## src/rtl/square_judge_pkg.sv

```systemverilog
// Shared state encodings, default constants and the vote helper for the
// square-wave judge sequencer.
package square_judge_pkg;

    localparam logic [2:0] ST_IDLE  = 3'd0;
    localparam logic [2:0] ST_START = 3'd1;
    localparam logic [2:0] ST_WAIT  = 3'd2;
    localparam logic [2:0] ST_GAP   = 3'd3;
    localparam logic [2:0] ST_DONE  = 3'd4;

    localparam int DEF_WIDTH_W    = 18;
    localparam int DEF_VOTE_NUM   = 5;
    localparam int DEF_GAP_CYCLES = 16;
    localparam int DEF_TIMEOUT    = 6016;
    localparam int DEF_CNT_W      = 32;

    // Strict majority: 2*votes > vote_num, evaluated on 6 bits so it cannot wrap.
    function automatic logic majority(input logic [3:0] votes, input logic [3:0] vote_num);
        return ({1'b0, votes, 1'b0} > {2'b00, vote_num});
    endfunction

endpackage

```

## src/rtl/square_judge_sched_cycle_timer.sv

```systemverilog
// Saturating up-counter with synchronous clear and terminal-count flag,
// reused for the inter-window gap and the judge response timeout.
module cycle_timer #(
    parameter int CNT_W = 32
) (
    input  logic             clk,
    input  logic             rst_n,
    input  logic             clear,
    input  logic             enable,
    input  logic [CNT_W-1:0] limit,
    output logic             terminal
);

    localparam logic [CNT_W-1:0] CNT_ONE = {{(CNT_W-1){1'b0}}, 1'b1};

    logic [CNT_W-1:0] count_r;

    // Counter: clear has priority, then count up and hold at the limit.
    always_ff @(posedge clk or negedge rst_n) begin
        if (!rst_n) begin
            count_r <= {CNT_W{1'b0}};
        end else if (clear) begin
            count_r <= {CNT_W{1'b0}};
        end else if (enable && (count_r < limit)) begin
            count_r <= count_r + CNT_ONE;
        end else begin
            count_r <= count_r;
        end
    end

    assign terminal = (count_r == limit);

endmodule

```

## src/rtl/square_judge_sched.sv

```systemverilog
// Runs VOTE_NUM judge windows per request and reports the majority decision,
// the minimum width over square windows and a response timeout.
module square_judge_sched
    import square_judge_pkg::*;
#(
    parameter int WIDTH_W    = DEF_WIDTH_W,
    parameter int VOTE_NUM   = DEF_VOTE_NUM,
    parameter int GAP_CYCLES = DEF_GAP_CYCLES,
    parameter int TIMEOUT    = DEF_TIMEOUT,
    parameter int CNT_W      = DEF_CNT_W
) (
    input  logic               clk,
    input  logic               rst_n,
    input  logic               req,
    input  logic               abort,
    output logic               busy,
    output logic               judge_start,
    input  logic               judge_dready,
    input  logic               judge_is_square,
    input  logic [WIDTH_W-1:0] judge_min_width,
    output logic               result_valid,
    output logic               result_square,
    output logic [WIDTH_W-1:0] result_min_width,
    output logic [3:0]         result_votes,
    output logic               err_timeout
);

    localparam logic [3:0]         VOTE_NUM_C = 4'(VOTE_NUM);
    localparam logic [CNT_W-1:0]   TO_LIMIT   = CNT_W'(TIMEOUT - 1);
    localparam logic [CNT_W-1:0]   GAP_LIMIT  = CNT_W'(GAP_CYCLES);
    localparam logic [WIDTH_W-1:0] MIN_INIT   = {WIDTH_W{1'b1}};

    logic [2:0]         state_r, fsm_next_s, state_next_s;
    logic [3:0]         win_cnt_r, win_next_s;
    logic [3:0]         vote_cnt_r, vote_next_s;
    logic [WIDTH_W-1:0] min_r, min_next_s;
    logic               to_flag_r, to_next_s;

    logic               timer_clear_s, timer_en_s, timer_term_s;
    logic [CNT_W-1:0]   timer_limit_s;

    logic               busy_r, judge_start_r, result_valid_r, result_square_r, err_timeout_r;
    logic [WIDTH_W-1:0] result_min_width_r;
    logic [3:0]         result_votes_r;

    // The timer restarts from zero on every state change, so the first cycle of
    // WAIT or GAP always sees count 0.
    always_comb begin
        timer_clear_s = (state_next_s != state_r);
        timer_en_s    = (state_r == ST_WAIT) || (state_r == ST_GAP);
        timer_limit_s = (state_r == ST_GAP) ? GAP_LIMIT : TO_LIMIT;
    end

    cycle_timer #(.CNT_W(CNT_W)) u_timer (
        .clk      (clk),
        .rst_n    (rst_n),
        .clear    (timer_clear_s),
        .enable   (timer_en_s),
        .limit    (timer_limit_s),
        .terminal (timer_term_s)
    );

    // Next-state and window bookkeeping; dready beats timeout in WAIT.
    always_comb begin
        fsm_next_s  = state_r;
        win_next_s  = win_cnt_r;
        vote_next_s = vote_cnt_r;
        min_next_s  = min_r;
        to_next_s   = to_flag_r;
        case (state_r)
            ST_IDLE: begin
                if (req && !abort) begin
                    fsm_next_s  = ST_START;
                    win_next_s  = 4'd0;
                    vote_next_s = 4'd0;
                    min_next_s  = MIN_INIT;
                    to_next_s   = 1'b0;
                end else begin
                    fsm_next_s = ST_IDLE;
                end
            end
            ST_START: fsm_next_s = ST_WAIT;
            ST_WAIT: begin
                if (judge_dready) begin
                    win_next_s = win_cnt_r + 4'd1;
                    if (judge_is_square) begin
                        vote_next_s = vote_cnt_r + 4'd1;
                        min_next_s  = (judge_min_width < min_r) ? judge_min_width : min_r;
                    end else begin
                        vote_next_s = vote_cnt_r;
                    end
                    fsm_next_s = (win_next_s == VOTE_NUM_C) ? ST_DONE : ST_GAP;
                end else if (timer_term_s) begin
                    to_next_s  = 1'b1;
                    fsm_next_s = ST_DONE;
                end else begin
                    fsm_next_s = ST_WAIT;
                end
            end
            ST_GAP:  fsm_next_s = timer_term_s ? ST_START : ST_GAP;
            ST_DONE: fsm_next_s = ST_IDLE;
            default: fsm_next_s = ST_IDLE;
        endcase
        state_next_s = abort ? ST_IDLE : fsm_next_s;
    end

    // Internal state and window accumulators.
    always_ff @(posedge clk or negedge rst_n) begin
        if (!rst_n) begin
            state_r    <= ST_IDLE;
            win_cnt_r  <= 4'd0;
            vote_cnt_r <= 4'd0;
            min_r      <= MIN_INIT;
            to_flag_r  <= 1'b0;
        end else begin
            state_r    <= state_next_s;
            win_cnt_r  <= win_next_s;
            vote_cnt_r <= vote_next_s;
            min_r      <= min_next_s;
            to_flag_r  <= to_next_s;
        end
    end

    // Outputs are registered from the next state so they line up with it;
    // results latch only on entry to DONE, so abort leaves them untouched.
    always_ff @(posedge clk or negedge rst_n) begin
        if (!rst_n) begin
            busy_r             <= 1'b0;
            judge_start_r      <= 1'b0;
            result_valid_r     <= 1'b0;
            result_square_r    <= 1'b0;
            result_min_width_r <= MIN_INIT;
            result_votes_r     <= 4'd0;
            err_timeout_r      <= 1'b0;
        end else begin
            busy_r         <= (state_next_s != ST_IDLE);
            judge_start_r  <= (state_next_s == ST_START);
            result_valid_r <= (state_next_s == ST_DONE);
            if (state_next_s == ST_DONE) begin
                result_square_r    <= majority(vote_next_s, VOTE_NUM_C) && !to_next_s;
                result_min_width_r <= min_next_s;
                result_votes_r     <= vote_next_s;
                err_timeout_r      <= to_next_s;
            end else begin
                result_square_r    <= result_square_r;
                result_min_width_r <= result_min_width_r;
                result_votes_r     <= result_votes_r;
                err_timeout_r      <= err_timeout_r;
            end
        end
    end

    assign busy             = busy_r;
    assign judge_start      = judge_start_r;
    assign result_valid     = result_valid_r;
    assign result_square    = result_square_r;
    assign result_min_width = result_min_width_r;
    assign result_votes     = result_votes_r;
    assign err_timeout      = err_timeout_r;

endmodule

```

## config.mk

```make
export PLATFORM = ihp-sg13g2
export DESIGN_NAME = square_judge_sched
export DESIGN_NICKNAME = d
export VERILOG_FILES = /design/src/rtl/square_judge_pkg.sv /design/src/rtl/square_judge_sched_cycle_timer.sv /design/src/rtl/square_judge_sched.sv
export SDC_FILE = /design/constraint.sdc
export NUM_CORES = 1
export LEC_CHECK = 0
export BUFFER_PORTS_ARGS = -buffer_cell sg13g2_buf_4
export CORE_AREA = 20 20 147 150
export CTS_BUF_LIST = sg13g2_buf_16
export DETAILED_ROUTE_END_ITERATION = 12
export DIE_AREA = 0 0 167 170
export PLACE_DENSITY = 0.7
export REMOVE_ABC_BUFFERS = 1
export SLEW_MARGIN = 10
export SYNTH_ARGS = -nofsm -noshare
export SYNTH_HDL_FRONTEND = slang
export SYNTH_SLANG_ARGS = --single-unit
```

## constraint.sdc

```tcl
create_clock -name clk -period 2.9 [get_ports clk]
set_input_delay 0.145 -clock clk [delete_from_list [all_inputs] [get_ports clk]]
set_output_delay 0.145 -clock clk [all_outputs]
set_load 0.005 [all_outputs]
```

==> impl_results.md, run 1 <==
* Routability cong. at 0.501
* Min Tclk post-route at 2.11 ns
* Fin cells at 509
* Global-route usage over all layers at 6.02%
* Pint at 2.65 mW
* Status: finished with violations
* Hold slack at 0.0901 ns
* # diodes at 0
* Pwr Total at 3.15 mW
* WL final at 12.3 mm
* Critical Path End Type: register
* Main synth FF type: dfrbpq_1
* Critical Path RT at 2.99 ns
* First-pass GRT wire length at 19.6 mm
* Vias at 3064
* Multiplexer area fraction after synthesis at 9.75%
* Peak VDD IR at 5.02 mV
* Yosys reg bits at 88
* Top post-synthesis cells by area: dfrbpq_1 55%, mux2_1 8.5%, and2_1 5.5%
* Root buf cell: buf_16
* Crit path kind: register to register
* Final worst slack at 0.786 ns
* Cts repair resizes at 0
* Number of well taps at 0
* Die area at 28400 um^2
* Max-slew violation count at 0
* Yosys top cell by area: dfrbpq_1
* Register area share after synthesis at 54.5%
* CTS tree: built
* MaxCap Viol Count at 0
* Post-CTS Hold Buffers at 0
* Max-fanout violation count at 1
* Critical path arrival at 2.21 ns
* Hold_sp: abort
* DP HPWL at 9.40 mm
* Syn Std Cell Area at 7910 um^2
* Achievable frequency at 0.473 GHz
* Avg Cell Area, Syn at 18.5 um^2
* Starting Density at 50.0%
* Hold Crit Class: input port to register
* Vias/cell at 6.02
* Total grt overflow at 0
* Fill cells at 787
* Core area at 15800 um^2
* RSZ-0062 raised after global routing: false
* Clk buf depth at 2
* DRC at 0
* Drt wl/cell at 24.1 um
* Synth Instances at 428
* Pin count of the biggest net entering global routing at 17
* Nets at 527
* Largest family of logic cells by synthesized area: simple AND/OR/NAND/NOR gates
* Layout cell share with drive strength beyond 1 at 15.3%
* Placement Setup Slack at 0.845 ns
* DR pass1 iterations at 4
* Synth-to-Final Area Change at 17.9%
* Final setup viols at 0
* Placed insts at 484
* TritonCTS buffer count at 17
* Failing checks: max-fanout violations
* Warnings from Yosys at 1
* # clock sinks at 88
* Most numerous cell in the Yosys netlist: dfrbpq_1
* Die Wd at 167 um
* R2R Path Start: state_r[0]$_DFF_PN0_
* Ratio of final minimum period to clock period at 72.9%
* Ports at 51
* Initial antenna violation count at 0
* Setup tns final at 0 ns
* CP Launch Point: state_r[0]$_DFF_PN0_
* Port bufs at 50
* Clock Skews at 0.00394 ns
* Net Switching at 493 uW
* CTS H-Tree Depth at 4
* Most common library cells after synthesis: 88 x dfrbpq_1, 48 x and2_1, 47 x inv_1, 37 x mux2_1, 26 x o21ai_1
* Post-DRT Antenna Nets at 0
* Reg power frac at 55.3%
* Overall die height at 170 um
* Simple-gate share of the synthesized area at 18.9%
* Logic pwr share at 5.9%
* Startpoint types: register
* Switching share of power at 15.7%
* Skew-Pair Late Insertion Delay at 0.21 ns
* Vias in the first global route at 3128
* Final hold violation count at 0
* Clock slew at reported path FFs at 0.02 ns
* P_leak at 476 nW
* Synth top area share at 54.5%
* Pwr Density at 338 nW/um^2
* DRT iter0 DRCs at 72
* Compound-Gate Fraction of Synth Area at 6.31%
* Clock Power Share at 38.9%
* # rows at 33
* XOR/XNOR Fraction of Synth Area at 3.49%
* Crit Path Max Fanout at 8
* Worst slew pin tran at 0.563 ns
* Netlist cell types at 34
* Slew Limit Headroom at 77.6%
* Setup bufs post-CTS at 0
-- per-stage QoR --
step | util [%] | area, um^2
after floorplan | - | 7610
after global placement | 53.8 | 8510
after detailed placement | 53.8 | 8510
after CTS | 59.0 | 9320
after global routing | 59.0 | 9320
final | 59.0 | 9320
-- cells by family after synthesis --
kind of cell           Yosys count
flip-flops                      88
XOR/XNOR                        19
buffers and inverters           65
AO/OA/AOI/OAI                   52
multiplexers                    42
AND/OR/NAND/NOR                162
-- final timing paths --
check / endpoint / slack [ns] / depth (start not counted)
max in group asynchronous: min_r[11]$_DFF_PN1_ / 2.00 / 4
min in group asynchronous: u_timer.count_r[10]$_DFFE_PN0P_ / 0.13 / 1
worst max-delay path: u_timer.count_r[26]$_DFFE_PN0P_ / 0.79 / 9
worst max register to register: u_timer.count_r[26]$_DFFE_PN0P_ / 0.79 / 9
worst min-delay path: state_r[0]$_DFF_PN0_ / 0.09 / 2
worst min register to register: u_timer.count_r[15]$_DFFE_PN0P_ / 0.27 / 1
-- worst max-delay path, stage by stage, from the launching register on --
cell,delay [ns]
dfrbpq_1,0.26
nand3b_1,0.25
nor2b_2,0.15
o21ai_1,0.16
or2_1,0.13
o21ai_1,0.28
nor4_2,0.28
buf_1,0.20
buf_1,0.18
and2_1,0.12
-- power by group through the flow --
stage / registers, mW / clock network [mW] / logic, mW
2_1_floorplan: 1.75 / 0 / 0.113
4_1_cts: 1.74 / 1.24 / 0.187
5_1_grt: 1.74 / 1.29 / 0.205
3_3_place_gp: 1.75 / 0 / 0.180
3_5_place_dp: 1.75 / 0 / 0.185
6_report: 1.74 / 1.22 / 0.184
-- area by class of cell --
type	count	area [um^2]	area share, %
clock buffers	17	771	8.27
flip-flops and latches	88	4310	46.2
clock inverters	8	43.5	0.467
inverters	47	256	2.74
multi-input cells	275	3040	32.6
repair buffers	74	900	9.65
-- flip-flops by register name, summed over array words and instances, names as in the netlist, 2 cells and up --
register          count
state_r               2
u_timer.count_r      32
result_votes          4
win_cnt_r             4
vote_cnt_r            4
result_min_width     18
min_r                18
-- placed cells by master (no fill, tap or decap), types with 9 or more instances in the layout --
cell / instances
dfrbpq_1: 88
inv_1: 55
buf_4: 50
and2_1: 48
mux2_1: 37
o21ai_1: 26
buf_1: 24
nand2_1: 23
nor2_1: 22
a21oi_1: 17
buf_16: 17
nand3_1: 12
xor2_1: 10
xnor2_1: 9
nor4_1: 9
-- layer usage --
layer | track usage [%] | up-vias | routed length (um)
Metal4 | 0 | 0 | 195
Metal1 | - | 1643 | -
Metal3 | 9.55 | 34 | 5610
Metal5 | 0 | - | 0
Metal2 | 15.2 | 1387 | 6470
(Power assumes the default switching activity.)
==> run 2, diff against run 1 <==
Clock period 2.9 ns to 2.1 ns, I/O delays scaled along.
==> impl_results.md, run 2 (same netlist as run 1, synthesis figures left out) <==
* Status: finished with violations
* Failing checks: max-fanout violations
* Port bufs at 50
* Peak VDD IR at 7.59 mV
* RSZ-0062 raised after global routing: false
* Achievable frequency at 0.542 GHz
* MaxCap Viol Count at 0
* Worst slew pin tran at 0.382 ns
* Starting Density at 50.0%
* Layout cell share with drive strength beyond 1 at 16.3%
* Overall die height at 170 um
* Root buf cell: buf_16
* Die area at 28400 um^2
* Final hold violation count at 0
* Slew Limit Headroom at 84.8%
* Nets at 533
* Vias/cell at 5.91
* Dpl cell area at 8570 um^2
* Initial antenna violation count at 0
* Post-CTS Hold Buffers at 0
* Ports at 51
* WL final at 12.2 mm
* Drt wl/cell at 23.8 um
* Setup tns final at 0 ns
* DRT iter0 DRCs at 93
* Pwr Density at 464 nW/um^2
* Multi-input combinational cell area at 3040 um^2
* Vias in the first global route at 3316
* Setup bufs post-CTS at 0
* Pin count of the biggest net entering global routing at 17
* Clock slew at reported path FFs at 0.02 ns
* Skew-Pair Late Insertion Delay at 0.21 ns
* Hold slack at 0.0479 ns
* Critical Path End Type: register
* Top reg by flops: u_timer.count_r
* Max-fanout violation count at 1
* Critical path arrival at 1.94 ns
* Placed insts at 490
* Max-slew violation count at 0
* Family with the most delay on the worst path: simple AND/OR/NAND/NOR gates
* Total grt overflow at 0
* Crit Path Max Fanout at 8
* Post-DRT Antenna Nets at 0
* Final Instance Area at 9380 um^2
* DR pass1 iterations at 4
* CP max-delay cell: nand2_1
* Commonest non-fill, non-tap cell in the layout: dfrbpq_1
* # diodes at 0
* Vias at 3044
* CTS H-Tree Depth at 4
* Ratio of final minimum period to clock period at 87.9%
* First-pass GRT wire length at 20.2 mm
* Number of well taps at 0
* Clock Skews at 0.00492 ns
* Routability cong. at 0.497
* Reg area at 4310 um^2
* DP HPWL at 9.58 mm
* # rows at 33
* Global-route usage over all layers at 6.15%
* Min Tclk post-route at 1.85 ns
* # clock sinks at 88
* Critical Path RT at 2.19 ns
* Core area at 15800 um^2
* Placement Setup Slack at 0.278 ns
* P_leak at 472 nW
* Hold Crit Class: input port to register
* Most frequent cells in the layout: 88 x dfrbpq_1, 55 x inv_1, 51 x buf_4
* Fill cells at 786
* Synth-to-Final Area Change at 18.7%
* Die Wd at 167 um
* TritonCTS buffer count at 17
* Final worst slack at 0.254 ns
* Cts repair resizes at 0
* Max incr delay on CP at 0.24 ns
* CP bufs+invs at 1
* Cell Chain, Critical Path: nor4_1, nand4_1, or3_1, or4_1, o21ai_1, nand2_1, buf_2, mux2_1
* Clk buf depth at 2
* Startpoint types: register
* CTS tree: built
* Final core occ at 59.4%
* Fin cells at 515
* DRC at 0
* Crit path kind: register to register
* Final setup viols at 0
* Max FFs per register at 32
* Pwr Total at 4.35 mW
run 2: cell types whose count changed in the layout (fill, tap and decap cells not counted), sizes merged:
| cell | delta |
|---|---|
| buf | +6 |
run 2: worst register-to-register path: cells and delay by family (launching register included):
kind	cells	stage delay, ns
and+or+nand+nor	5	1.07
muxes	1	0.16
AOI/OAI and AO/OA	1	0.11
DFF	1	0.18
buffers and inverters	1	0.22
run 2: area by class of cell:
class / count / share of cell area [%]
timing repair buffer: 80 / 10.2
inverter: 47 / 2.73
clock buffer: 17 / 8.22
multi-input combinational: 275 / 32.4
sequential: 88 / 45.9
clock inverter: 8 / 0.464
run 2: final timing paths:
kind / startpoint / slack (ns) / cells past startpoint / end
setup / recovery: u_timer.count_r[27]$_DFFE_PN0P_ / 0.25 / 8 / result_min_width[14]$_DFFE_PN1P_
hold / removal: abort / 0.05 / 2 / state_r[0]$_DFF_PN0_
setup reg to reg: u_timer.count_r[27]$_DFFE_PN0P_ / 0.25 / 8 / result_min_width[14]$_DFFE_PN1P_
hold reg to reg: u_timer.count_r[30]$_DFFE_PN0P_ / 0.27 / 1 / u_timer.count_r[30]$_DFFE_PN0P_
max in group asynchronous: rst_n / 1.33 / 4 / min_r[13]$_DFF_PN1_
min in group asynchronous: rst_n / 0.11 / 1 / u_timer.count_r[10]$_DFFE_PN0P_
run 2: power breakdown:
group	internal, mW	switching (mW)
clock network	1.18	0.507
logic	0.130	0.132
registers	2.36	0.0404
total	3.67	0.679
run 2: routing by layer:
layer | vias to the layer above | GRT usage [%] | share of wire (%) | wire length (um)
Metal1 | 1656 | - | - | -
Metal2 | 1355 | 15.8 | 54 | 6650
Metal3 | 33 | 9.59 | 44 | 5420
Metal4 | 0 | 0 | 1.4 | 169
Metal5 | - | 0 | 0 | 0
==> run 3, diff against run 2 <==
Settings changed: CORE_AREA 20 20 147 150 to 20 20 162 165, DIE_AREA 0 0 167 170 to 0 0 182 185, PLACE_DENSITY 0.7 to 0.71, SYNTH_HIERARCHICAL set to 1.
Clock period 2.1 ns to 1.6 ns, I/O delays scaled along.
==> impl_results.md, run 3 <==
* Final setup viols at 61
* Logic pwr share at 11.3%
* Critical path arrival at 2.23 ns
* Critical Path End Type: register
* Drt wl/cell at 21.7 um
* Switching share of power at 18.5%
* TritonCTS buffer count at 17
* Vias/cell at 5.88
* Vias in the first global route at 5359
* Worst slew pin tran at 0.244 ns
* Syn Std Cell Area at 9890 um^2
* Routability cong. at 0.509
* Warnings from Yosys at 4
* Max FFs per register at 32
* Max incr delay on CP at 0.21 ns
* DRC at 0
* Pint at 4.97 mW
* Clock Power Share at 36.7%
* Number of well taps at 0
* Main synth FF type: dfrbpq_1
* Synth top area share at 43.6%
* Top post-synthesis cells by area: dfrbpq_1 44%, xnor2_1 6.5%, nand3_1 6.4%
* First-pass GRT wire length at 32.7 mm
* Overall die height at 185 um
* Hold Crit Class: input port to register
* Final Instance Area at 13200 um^2
* Root buf cell: buf_16
* Most common library cells after synthesis: 88 x dfrbpq_1, 71 x nor2_1, 70 x nand3_1, 54 x o21ai_1, 52 x inv_1
* Synth-to-Final Area Change at 33.9%
* Placed insts at 905
* Net Switching at 1.13 mW
* Post-DRT Antenna Nets at 0
* Achievable frequency at 0.468 GHz
* Dpl cell area at 12000 um^2
* Max-fanout violation count at 1
* Status: finished with violations
* DP HPWL at 15.6 mm
* Fin cells at 943
* CP max-delay cell: a221oi_1
* Global-route usage over all layers at 8.19%
* Family with the most delay on the worst path: simple AND/OR/NAND/NOR gates
* Skew-Pair Late Insertion Delay at 0.22 ns
* MaxCap Viol Count at 0
* Yosys top cell by area: dfrbpq_1
* Ratio of final minimum period to clock period at 134%
* Core area at 19800 um^2
* # rows at 37
* RSZ-0062 raised after global routing: true
* DR pass1 iterations at 5
* Pwr Density at 460 nW/um^2
* CTS H-Tree Depth at 4
* WL final at 20.4 mm
* # clock sinks at 88
* Final hold violation count at 0
* Clock Skews at 0.00669 ns
* Most numerous cell in the Yosys netlist: dfrbpq_1
* P_leak at 495 nW
* Die area at 33700 um^2
* Post-CTS Hold Buffers at 0
* Commonest non-fill, non-tap cell in the layout: buf_1
* Max-slew violation count at 0
* DRT iter0 DRCs at 358
* Nets at 961
* Ports at 51
* Register area share after synthesis at 43.6%
* Vias at 5542
* # diodes at 0
* Final core occ at 66.9%
* Startpoint types: register
* Failing checks: max-fanout violations, negative setup slack
* CP bufs+invs at 4
* Initial antenna violation count at 0
* CTS tree: built
* Clk buf depth at 2
* Crit path kind: register to register
* Die Wd at 182 um
* Cell Chain, Critical Path: nor2b_2, nand2_2, buf_1, a221oi_1, nand3b_1, nor4_2, nand4_1, nor2_2, inv_1, mux2_1, or3_1, buf_4, buf_4, nor2_1, nand3_1, nand3_1
* Avg Cell Area, Syn at 14.7 um^2
* Synth Instances at 674
* Reg power frac at 51.9%
* Port bufs at 50
* Clock slew at reported path FFs at 0.03 ns
* Top reg by flops: u_timer/count_r
* Starting Density at 49.9%
* Layout cell share with drive strength beyond 1 at 15.7%
* Peak VDD IR at 29.2 mV
* Final worst slack at -0.537 ns
* Netlist cell types at 37
* Crit Path Max Fanout at 8
* Slew Limit Headroom at 90.3%
* Pin count of the biggest net entering global routing at 17
* Min Tclk post-route at 2.14 ns
* Yosys reg bits at 88
* Critical Path RT at 1.69 ns
* Most frequent cells in the layout: 130 x buf_1, 86 x dfrbpq_1, 70 x nand3_1
* Total grt overflow at 0
[run 3: worst reg2reg max path: stages, from the launching register on]
cell and delay [ns]:
dfrbpq_1 0.18, nor2b_2 0.12, nand2_2 0.10, buf_1 0.10
a221oi_1 0.21, nand3b_1 0.15, nor4_2 0.15, nand4_1 0.15
nor2_2 0.08, inv_1 0.04, mux2_1 0.12, or3_1 0.17
buf_4 0.12, buf_4 0.10, nor2_1 0.08, nand3_1 0.09
nand3_1 0.07
[run 3: logic make-up (layout without fill, tap and decap cells)]
family                    after synthesis  in the layout  synth area share, %
AOI/OAI and AO/OA                     113            113                 11.6
xor gates and xnor gates               47             47                 6.90
buffers and inverters                  82            294                 5.85
DFF                                    88             88                 43.6
muxes                                   9              9                 1.65
other                                   2             59                0.147
and+or+nand+nor                       333            333                 30.2
[run 3: cell type report]
| cell class | count | area [um^2] |
|---|---|---|
| sequential | 88 | 4310 |
| timing repair buffer | 216 | 2220 |
| inverter | 53 | 301 |
| clock buffer | 17 | 771 |
| multi-input combinational | 502 | 5160 |
| tie | 59 | 428 |
| fill | 981 | 6560 |
| clock inverter | 8 | 43.5 |
[run 3: final timing paths]
kind	start	end	slack [ns]	depth (start not counted)
setup / recovery	state_r[1]$_DFF_PN0_	result_min_width[4]$_DFFE_PN1P_	-0.54	16
hold / removal	judge_min_width[5]	min_r[5]$_DFF_PN1_	0.03	2
setup reg to reg	state_r[1]$_DFF_PN0_	result_min_width[4]$_DFFE_PN1P_	-0.54	16
hold reg to reg	result_votes[3]$_DFFE_PN0P_	result_votes[3]$_DFFE_PN0P_	0.29	2
max in group asynchronous	rst_n	result_min_width[4]$_DFFE_PN1P_	0.93	4
min in group asynchronous	rst_n	min_r[9]$_DFF_PN1_	0.28	2
[run 3: what timing repair did]
action / CTS / global route
setup buffers: 6 / 8
pin swaps: 3 / 33
gates resized for setup: 21 / 38
endpoints found under the setup margin: 61 / 78
[run 3: layer usage]
| metal | vias up | wire, um | track usage, % |
|---|---|---|---|
| Metal5 | - | 0 | 0 |
| Metal4 | 0 | 987 | 0.217 |
| Metal3 | 203 | 7720 | 11.1 |
| Metal2 | 2462 | 11700 | 23.1 |
| Metal1 | 2877 | - | - |
[run 3: through the flow]
stage / worst slack [ns] / hold slack (ns) / power [mW] / TNS (ns)
final: -0.537 / 0.0293 / 6.10 / -27.64
after global routing: -0.695 / 0.00578 / 6.28 / -37.82
after CTS: -0.462 / 0.00606 / 6.06 / -23.43
after detailed placement: -0.622 / 0.248 / 3.77 / -32.93
after global placement: -0.499 / 0.248 / 3.74 / -25.85
after floorplan: -1.15 / 0.154 / 3.46 / -62.82
[run 3: power groups by stage]
stage / logic (mW) / clock network (mW) / registers (mW)
6_report: 0.690 / 2.24 / 3.17
5_1_grt: 0.752 / 2.35 / 3.17
4_1_cts: 0.623 / 2.27 / 3.16
3_5_place_dp: 0.581 / 0 / 3.19
3_3_place_gp: 0.563 / 0 / 3.18
2_1_floorplan: 0.277 / 0 / 3.18
